### src/rtl/mips_ctrl_pkg.sv
// rtl/mips_ctrl_pkg.sv - shared types and encodings for multicycle_ctrl (S_TRAP exists only with OVERFLOW_TRAP_EN)
package mips_ctrl_pkg;

  typedef enum logic [3:0] {
    S_INIT, S_FETCH, S_DECODE, S_EXEC_R, S_EXEC_I, S_MEM_ADDR, S_MEM_RD,
    S_MEM_WR, S_WB_ALU, S_WB_MEM, S_BRANCH, S_JUMP
`ifdef OVERFLOW_TRAP_EN
    , S_TRAP
`endif
  } state_t;

  // Which ALU operation family the current state asks of the ALU decoder
  typedef enum logic [2:0] {CLS_NONE, CLS_R, CLS_I, CLS_MEM, CLS_BR} alu_cls_t;

  localparam logic [5:0] OP_RTYPE = 6'h00;
  localparam logic [5:0] OP_J     = 6'h02;
  localparam logic [5:0] OP_JAL   = 6'h03;
  localparam logic [5:0] OP_BEQ   = 6'h04;
  localparam logic [5:0] OP_BNE   = 6'h05;
  localparam logic [5:0] OP_ADDI  = 6'h08;
  localparam logic [5:0] OP_SLTI  = 6'h0A;
  localparam logic [5:0] OP_LW    = 6'h23;
  localparam logic [5:0] OP_SW    = 6'h2B;

  localparam logic [5:0] FN_ADD = 6'h20;
  localparam logic [5:0] FN_SUB = 6'h22;
  localparam logic [5:0] FN_AND = 6'h24;
  localparam logic [5:0] FN_OR  = 6'h25;
  localparam logic [5:0] FN_SLT = 6'h2A;

  localparam logic [2:0] ALU_AND = 3'b000;
  localparam logic [2:0] ALU_OR  = 3'b001;
  localparam logic [2:0] ALU_ADD = 3'b010;
  localparam logic [2:0] ALU_SUB = 3'b110;
  localparam logic [2:0] ALU_SLT = 3'b111;

  localparam logic [1:0] BR_PC4  = 2'b00;
  localparam logic [1:0] BR_BTA  = 2'b01;
  localparam logic [1:0] BR_JUMP = 2'b10;

  localparam logic [1:0] D2R_ALU = 2'b00;
  localparam logic [1:0] D2R_MEM = 2'b01;
  localparam logic [1:0] D2R_PC4 = 2'b10;

  function automatic logic op_legal(input logic [5:0] op);
    case (op)
      OP_RTYPE, OP_ADDI, OP_SLTI, OP_LW, OP_SW,
      OP_BEQ, OP_BNE, OP_J, OP_JAL: return 1'b1;
      default:                      return 1'b0;
    endcase
  endfunction

  // Signed-arithmetic instructions whose overflow may trap
  function automatic logic ovf_op(input logic [5:0] op, input logic [5:0] funct);
    return (op == OP_ADDI) ||
           ((op == OP_RTYPE) && ((funct == FN_ADD) || (funct == FN_SUB)));
  endfunction

endpackage

### src/rtl/multicycle_ctrl_if.sv
// rtl/multicycle_ctrl_if.sv - controller <-> datapath/memory signal bundle
interface multicycle_ctrl_if #(parameter int CNT_W = 32);
  logic [5:0]       op;
  logic [5:0]       funct;
  logic             zero;
  logic             overflow;
  logic             mem_ack;
  logic             mem_req;
  logic             mem_we;
  logic             mem_sel_d;
  logic             IR_write;
  logic             PC_write;
  logic [1:0]       Branch;
  logic [2:0]       ALU_Control;
  logic             ALUSrc_B;
  logic             RegWrite;
  logic             RegDst;
  logic [1:0]       DatatoReg;
  logic             Jal;
  logic             illegal;
  logic [CNT_W-1:0] retired;

  modport master (
    input  op, funct, zero, overflow, mem_ack,
    output mem_req, mem_we, mem_sel_d, IR_write, PC_write, Branch, ALU_Control,
           ALUSrc_B, RegWrite, RegDst, DatatoReg, Jal, illegal, retired
  );

  modport slave (
    output op, funct, zero, overflow, mem_ack,
    input  mem_req, mem_we, mem_sel_d, IR_write, PC_write, Branch, ALU_Control,
           ALUSrc_B, RegWrite, RegDst, DatatoReg, Jal, illegal, retired
  );
endinterface

### src/rtl/alu_decoder.sv
// rtl/alu_decoder.sv - ALU operation select from state class, opcode and funct
module alu_decoder
  import mips_ctrl_pkg::*;
(
  input  alu_cls_t   i_cls,
  input  logic [5:0] i_op,
  input  logic [5:0] i_funct,
  output logic [2:0] o_alu_ctrl,
  output logic       o_funct_illegal
);

  // Map the requesting state class to an ALU operation; unknown R-type funct is flagged
  always_comb begin
    o_alu_ctrl      = ALU_AND;
    o_funct_illegal = 1'b0;
    case (i_cls)
      CLS_R: begin
        case (i_funct)
          FN_ADD:  o_alu_ctrl = ALU_ADD;
          FN_SUB:  o_alu_ctrl = ALU_SUB;
          FN_AND:  o_alu_ctrl = ALU_AND;
          FN_OR:   o_alu_ctrl = ALU_OR;
          FN_SLT:  o_alu_ctrl = ALU_SLT;
          default: o_funct_illegal = 1'b1;
        endcase
      end
      CLS_I:   o_alu_ctrl = (i_op == OP_SLTI) ? ALU_SLT : ALU_ADD;
      CLS_MEM: o_alu_ctrl = ALU_ADD;
      CLS_BR:  o_alu_ctrl = ALU_SUB;
      default: o_alu_ctrl = ALU_AND;
    endcase
  end

endmodule

### src/rtl/multicycle_ctrl.sv
// rtl/multicycle_ctrl.sv - multi-cycle MIPS control FSM; OVERFLOW_TRAP_EN adds the overflow TRAP state
module multicycle_ctrl
  import mips_ctrl_pkg::*;
#(
  parameter int CNT_W = 32
) (
  input logic               clk,
  input logic               rst,
  multicycle_ctrl_if.master bus
);

  state_t           r_state;
  logic [5:0]       r_op;
  logic [5:0]       r_funct;
  logic [CNT_W-1:0] r_retired;

  alu_cls_t   w_cls;
  logic [2:0] w_alu_ctrl;
  logic       w_funct_illegal;
  logic       w_ovf_trap;

`ifdef OVERFLOW_TRAP_EN
  assign w_ovf_trap = bus.overflow && ovf_op(r_op, r_funct);
`else
  logic w_unused_ovf;
  assign w_unused_ovf = bus.overflow;
  assign w_ovf_trap   = 1'b0;
`endif

  // ALU class requested by the current state
  always_comb begin
    w_cls = CLS_NONE;
    case (r_state)
      S_EXEC_R:   w_cls = CLS_R;
      S_EXEC_I:   w_cls = CLS_I;
      S_MEM_ADDR: w_cls = CLS_MEM;
      S_BRANCH:   w_cls = CLS_BR;
      default:    w_cls = CLS_NONE;
    endcase
  end

  alu_decoder u_alu_decoder (
    .i_cls           (w_cls),
    .i_op            (r_op),
    .i_funct         (r_funct),
    .o_alu_ctrl      (w_alu_ctrl),
    .o_funct_illegal (w_funct_illegal)
  );

  // State sequencing, opcode/funct capture at DECODE and retired-instruction count
  always_ff @(posedge clk) begin
    if (rst) begin
      r_state   <= S_INIT;
      r_op      <= '0;
      r_funct   <= '0;
      r_retired <= '0;
    end else begin
      case (r_state)
        S_INIT:  r_state <= S_FETCH;
        S_FETCH: if (bus.mem_ack) r_state <= S_DECODE;
        S_DECODE: begin
          r_op    <= bus.op;
          r_funct <= bus.funct;
          case (bus.op)
            OP_RTYPE:        r_state <= S_EXEC_R;
            OP_ADDI, OP_SLTI: r_state <= S_EXEC_I;
            OP_LW, OP_SW:    r_state <= S_MEM_ADDR;
            OP_BEQ, OP_BNE:  r_state <= S_BRANCH;
            OP_J, OP_JAL:    r_state <= S_JUMP;
            default:         r_state <= S_FETCH;
          endcase
        end
        S_EXEC_R: begin
          if (w_funct_illegal) r_state <= S_FETCH;
`ifdef OVERFLOW_TRAP_EN
          else if (w_ovf_trap) r_state <= S_TRAP;
`endif
          else                 r_state <= S_WB_ALU;
        end
        S_EXEC_I: begin
`ifdef OVERFLOW_TRAP_EN
          if (w_ovf_trap) r_state <= S_TRAP;
          else            r_state <= S_WB_ALU;
`else
          r_state <= S_WB_ALU;
`endif
        end
        S_MEM_ADDR: r_state <= (r_op == OP_LW) ? S_MEM_RD : S_MEM_WR;
        S_MEM_RD:   if (bus.mem_ack) r_state <= S_WB_MEM;
        S_MEM_WR: begin
          if (bus.mem_ack) begin
            r_state   <= S_FETCH;
            r_retired <= r_retired + CNT_W'(1);
          end
        end
        S_WB_ALU, S_WB_MEM, S_BRANCH, S_JUMP: begin
          r_state   <= S_FETCH;
          r_retired <= r_retired + CNT_W'(1);
        end
`ifdef OVERFLOW_TRAP_EN
        S_TRAP: r_state <= S_FETCH;
`endif
        default: r_state <= S_INIT;
      endcase
    end
  end

  // Moore decode of datapath controls; FETCH ack strobes and branch PC_write follow their inputs
  always_comb begin
    bus.mem_req   = 1'b0;
    bus.mem_we    = 1'b0;
    bus.mem_sel_d = 1'b0;
    bus.IR_write  = 1'b0;
    bus.PC_write  = 1'b0;
    bus.Branch    = BR_PC4;
    bus.ALUSrc_B  = 1'b0;
    bus.RegWrite  = 1'b0;
    bus.RegDst    = 1'b0;
    bus.DatatoReg = D2R_ALU;
    bus.Jal       = 1'b0;
    bus.illegal   = 1'b0;
    case (r_state)
      S_FETCH: begin
        bus.mem_req  = 1'b1;
        bus.IR_write = bus.mem_ack;
        bus.PC_write = bus.mem_ack;
      end
      S_DECODE: bus.illegal = !op_legal(bus.op);
      S_EXEC_R: begin
        bus.RegDst  = 1'b1;
        bus.illegal = w_funct_illegal;
      end
      S_EXEC_I, S_MEM_ADDR: bus.ALUSrc_B = 1'b1;
      S_MEM_RD: begin
        bus.mem_req   = 1'b1;
        bus.mem_sel_d = 1'b1;
      end
      S_MEM_WR: begin
        bus.mem_req   = 1'b1;
        bus.mem_we    = 1'b1;
        bus.mem_sel_d = 1'b1;
      end
      S_WB_ALU: begin
        bus.RegWrite = 1'b1;
        bus.RegDst   = (r_op == OP_RTYPE);
      end
      S_WB_MEM: begin
        bus.RegWrite  = 1'b1;
        bus.DatatoReg = D2R_MEM;
      end
      S_BRANCH: begin
        bus.Branch   = BR_BTA;
        bus.PC_write = (r_op == OP_BEQ) ? bus.zero : !bus.zero;
      end
      S_JUMP: begin
        bus.Branch   = BR_JUMP;
        bus.PC_write = 1'b1;
        if (r_op == OP_JAL) begin
          bus.Jal       = 1'b1;
          bus.RegWrite  = 1'b1;
          bus.DatatoReg = D2R_PC4;
        end
      end
`ifdef OVERFLOW_TRAP_EN
      S_TRAP: bus.illegal = 1'b1;
`endif
      default: bus.mem_req = 1'b0;
    endcase
  end

  assign bus.ALU_Control = w_alu_ctrl;
  assign bus.retired     = r_retired;

endmodule

### src/flat_wrapper.sv
// flat-port wrapper written by rule: the top's interface ports become plain ports
module multicycle_ctrl_flat import mips_ctrl_pkg::*;
#(
  parameter int CNT_W = 32
)
  (clk, rst, bus_op, bus_funct, bus_zero, bus_overflow, bus_mem_ack, bus_mem_req, bus_mem_we, bus_mem_sel_d, bus_IR_write, bus_PC_write, bus_Branch, bus_ALU_Control, bus_ALUSrc_B, bus_RegWrite, bus_RegDst, bus_DatatoReg, bus_Jal, bus_illegal, bus_retired);
  multicycle_ctrl_if #(.CNT_W(CNT_W)) bus_i ();
  input logic clk;
  input logic rst;
  input wire logic [$bits(bus_i.op)-1:0] bus_op;
  input wire logic [$bits(bus_i.funct)-1:0] bus_funct;
  input wire logic [$bits(bus_i.zero)-1:0] bus_zero;
  input wire logic [$bits(bus_i.overflow)-1:0] bus_overflow;
  input wire logic [$bits(bus_i.mem_ack)-1:0] bus_mem_ack;
  output wire logic [$bits(bus_i.mem_req)-1:0] bus_mem_req;
  output wire logic [$bits(bus_i.mem_we)-1:0] bus_mem_we;
  output wire logic [$bits(bus_i.mem_sel_d)-1:0] bus_mem_sel_d;
  output wire logic [$bits(bus_i.IR_write)-1:0] bus_IR_write;
  output wire logic [$bits(bus_i.PC_write)-1:0] bus_PC_write;
  output wire logic [$bits(bus_i.Branch)-1:0] bus_Branch;
  output wire logic [$bits(bus_i.ALU_Control)-1:0] bus_ALU_Control;
  output wire logic [$bits(bus_i.ALUSrc_B)-1:0] bus_ALUSrc_B;
  output wire logic [$bits(bus_i.RegWrite)-1:0] bus_RegWrite;
  output wire logic [$bits(bus_i.RegDst)-1:0] bus_RegDst;
  output wire logic [$bits(bus_i.DatatoReg)-1:0] bus_DatatoReg;
  output wire logic [$bits(bus_i.Jal)-1:0] bus_Jal;
  output wire logic [$bits(bus_i.illegal)-1:0] bus_illegal;
  output wire logic [$bits(bus_i.retired)-1:0] bus_retired;
  assign bus_i.op = bus_op;
  assign bus_i.funct = bus_funct;
  assign bus_i.zero = bus_zero;
  assign bus_i.overflow = bus_overflow;
  assign bus_i.mem_ack = bus_mem_ack;
  assign bus_mem_req = bus_i.mem_req;
  assign bus_mem_we = bus_i.mem_we;
  assign bus_mem_sel_d = bus_i.mem_sel_d;
  assign bus_IR_write = bus_i.IR_write;
  assign bus_PC_write = bus_i.PC_write;
  assign bus_Branch = bus_i.Branch;
  assign bus_ALU_Control = bus_i.ALU_Control;
  assign bus_ALUSrc_B = bus_i.ALUSrc_B;
  assign bus_RegWrite = bus_i.RegWrite;
  assign bus_RegDst = bus_i.RegDst;
  assign bus_DatatoReg = bus_i.DatatoReg;
  assign bus_Jal = bus_i.Jal;
  assign bus_illegal = bus_i.illegal;
  assign bus_retired = bus_i.retired;
  multicycle_ctrl #(.CNT_W(CNT_W)) u_core (.clk(clk), .rst(rst), .bus(bus_i));
endmodule
### config.mk
export PLATFORM = asap7
export DESIGN_NAME = multicycle_ctrl_flat
export DESIGN_NICKNAME = d
export VERILOG_FILES = /design/src/rtl/mips_ctrl_pkg.sv /design/src/rtl/multicycle_ctrl_if.sv /design/src/rtl/alu_decoder.sv /design/src/rtl/multicycle_ctrl.sv /design/src/flat_wrapper.sv
export SDC_FILE = /design/constraint.sdc
export NUM_CORES = 1
export LEC_CHECK = 0
export BUFFER_PORTS_ARGS = -buffer_cell BUFx2_ASAP7_75t_R
export CORE_ASPECT_RATIO = 2
export CORE_MARGIN = 0.5
export CORE_UTILIZATION = 50
export CORNER = WC
export DETAILED_ROUTE_END_ITERATION = 10
export PLACE_DENSITY_LB_ADDON = 0.1
export SYNTH_ARGS = -nofsm -noshare
export SYNTH_HDL_FRONTEND = slang
export SYNTH_SLANG_ARGS = --single-unit
### constraint.sdc
# times in ps, capacitances in fF
create_clock -name clk -period 520 [get_ports clk]
set_input_delay 0 -clock clk [delete_from_list [all_inputs] [get_ports clk]]
set_output_delay 0 -clock clk [all_outputs]
set_load 3 [all_outputs]
==> results.md <==
- Layout cell share with drive strength beyond 1: 41.8%
- Die X: 7.75 µm
- Worst setup margin: 61.0 ps
- FMAX: 2.18 GHz
- Clock tree root buffer cell: BUFx4
- Post-synthesis xor/xnor area fraction: 2.82%
- Area post-placement: 50.4 µm²
- Cts hold-fix bufs: 13
- Max_slew headroom: 45.5%
- Adder-cell area share of the yosys netlist: 0%
- First-pass GRT wire length: 1630 µm
- Post-synth ARST share: 0%
- Internal power: 0.161 mW
- Final Util: 59.0%
- Worst-Skew Late Latency: 86 ps
- Sink Count: 48
- Compound-Gate Fraction of Synth Area: 18.8%
- Crit path max fanout: 7
- Die height: 14.5 µm
- Routed WL: 1010 µm
- RSZ-0062 raised after global routing: false
- Core area: 88.6 µm²
- Slew @ Worst Pin: 174 ps
- P per Cell Area: 4590 nW/µm²
- Vias in the first global route: 3671
- Cells along the critical path: BUFx2 -> INVx1 -> AND3x1 -> AND3x1 -> AO221x1 -> BUFx2
- Clk pwr share: 21.1%
- Final ANT Viol Nets: 0
- Routed length per instance: 1.87 µm
- Netlist cell types: 36
- Maximum VDD drop: 1220 µV
- Tcrit/Tclk final: 88.3%
- CTS Buffer Depth: 2
- CTS tree: built
- Max cap viols: 0
- Sequential fraction of the synthesis area: 30.8%
- Hold Path Class: primary input to register
- Switching pwr: 0.0787 mW
- Nets@finish: 459
- P&R area growth vs syn: 14.9%
- # DRC: 0
- Synth top area share: 30.8%
- CP endpoint kind: output port
- CP required: 520 ps
- HPWL after DPL: 780 µm
- Design Power: 0.240 mW
- Num CTS Buffers: 5
- Area leader, netlist: DFFHQNx1
- Endpoints failing setup: 0
- Delay of the slowest critical-path stage: 99 ps
- Non-Filler Instances: 541
- Cell area after synthesis: 45.5 µm²
- Top post-synthesis cells by area: DFFHQNx1 31%, AND3x1 5.8%, INVx1 5.2%
- Final Hold Fails: 0
- M4 WL: 55 µm
- Post-Syn Instances: 385
- Vias: 3609
- GR Util All Layers: 11.6%
- CP Launch Type: register
- Post-CTS Resized: 0
- PortBufs: 64
- Combinational share of power: 33.8%
- ANT cells: 0
- Remaining global-route overflow: 0
- Mapped Avg Cell Area: 0.118 µm²
- Place WS: 74.9 ps
- DRT iter0 DRCs: 63
- Pre-Repair DR Iteration Count: 3
- CTS clk-pin slew, worst paths: 41 ps
- Seq pwr share: 45.1%
- Row count: 49
- I/O Pins: 66
- Initial Utilization: 51.4%
- Commonest non-fill, non-tap cell in the layout: BUFx2
- Data arrival, critical path: 459 ps
- Largest net degree at the start of global routing: 28
- CP Class: register to output port
- Final TNS setup: 0 ps
- Simple-gate area share of the yosys netlist: 34.4%
- Syn. warnings: 1
- Leakage power: 680 nW
- Crit path max-delay cell type: DFFHQNx1
- Syn_nets: 402
- Clk_skew: 6.50 ps
- Worst hold slack: 5.93 ps
- Inst Count DP: 519
- Vias/cell: 6.67
- Placer Congestion: 0.565
- Status: completed
- Yosys reg bits: 48
- Most frequent cells in the layout: 93 x BUFx2, 53 x INVx1, 48 x DFFHQNx1, 30 x AND3x1
- Setup bufs post-CTS: 0
- Slew Limit Fails: 0
- Crit path time final: 459 ps
- M3 WL: 616 µm
- H-tree Lvls: 2
- Die area: 112 µm²
- Sw Share: 32.8%
- Combinational family with the most area after synthesis: simple AND/OR/NAND/NOR gates
- M2 WL: 310 µm
- Finished Cell Area: 52.3 µm²
- Main synth FF type: DFFHQNx1
==> synthesized netlist by cell type (3+ instances only) <==
library cell and count:
AND4x1 12, NOR3x1 8, OR3x1 18, AND3x1 30
BUFx2 32, OR4x1 10, OA31x2 3, BUFx3 3
XNOR2x2 8, INVx1 54, DFFHQNx1 48, BUFx6f 4
OA21x2 11, OR5x1 9, OAI21x1 7, NOR2x1 18
OR2x2 18, AND5x1 6, AND2x2 14, OR5x2 3
AO21x1 20, AOI21x1 5, OA211x2 20, NAND2x1 7
==> worst paths after layout <==
kind | from | to | slack, ps | depth (start not counted)
worst max-delay path | u_core.r_state[0] | bus_PC_write | 61 | 6
worst max register to register | u_core.bus.retired[25] | u_core.bus.retired[30] | 72 | 5
worst min register to register | u_core.bus.retired[9] | u_core.bus.retired[9] | 85 | 1
worst min-delay path | bus_op[3] | u_core.r_op[3] | 6 | 4
==> kinds of logic (layout without fill, tap and decap cells) <==
family	after synthesis	in the layout
AND/OR/NAND/NOR	159	159
buffers and inverters	96	154
AO/OA/AOI/OAI	74	74
flip-flops	48	48
XOR/XNOR	8	8
==> per-layer routing <==
layer / up-vias / global-route usage [%] / share of wire (%)
M1: 1439 / - / -
M6: 0 / 0 / 0
M3: 187 / 29.3 / 61
M5: 0 / 3.64 / 2.8
M4: 40 / 2.51 / 5.4
M2: 1943 / 19.5 / 31
M7: - / 0 / 0
==> power groups by stage <==
| stage | Clock, mW | Sequential (mW) | Combinational [mW] |
|---|---|---|---|
| 2_1_floorplan | 0 | 0.110 | 0.0755 |
| 3_3_place_gp | 0 | 0.112 | 0.0787 |
| 3_5_place_dp | 0 | 0.112 | 0.0790 |
| 4_1_cts | 0.0514 | 0.108 | 0.0806 |
| 5_1_grt | 0.0536 | 0.109 | 0.0845 |
| 6_report | 0.0506 | 0.108 | 0.0812 |
==> layout make-up <==
cell class,count,area (µm²)
clock buffers,7,0.787
clock inverters,1,0.0729
fillers,543,36.3
inverters,54,2.38
multi-input cells,241,25.5
flip-flops and latches,48,14.0
well taps,98,2.86
repair buffers,92,6.71
==> sequential cells by signal, summed over array words and instances, names as in the netlist <==
name and flops:
u_core.bus.retired 32, u_core.r_state 4, u_core.r_funct 6, u_core.r_op 6
==> critical path, delay by kind of cell, from the launching register on <==
kind | cells | cell delay [ps]
DFF | 1 | 99
and+or+nand+nor | 2 | 114
buffers and inverters | 3 | 124
AOI/OAI and AO/OA | 1 | 35
No activity file was read; power rests on OpenSTA's default activity.
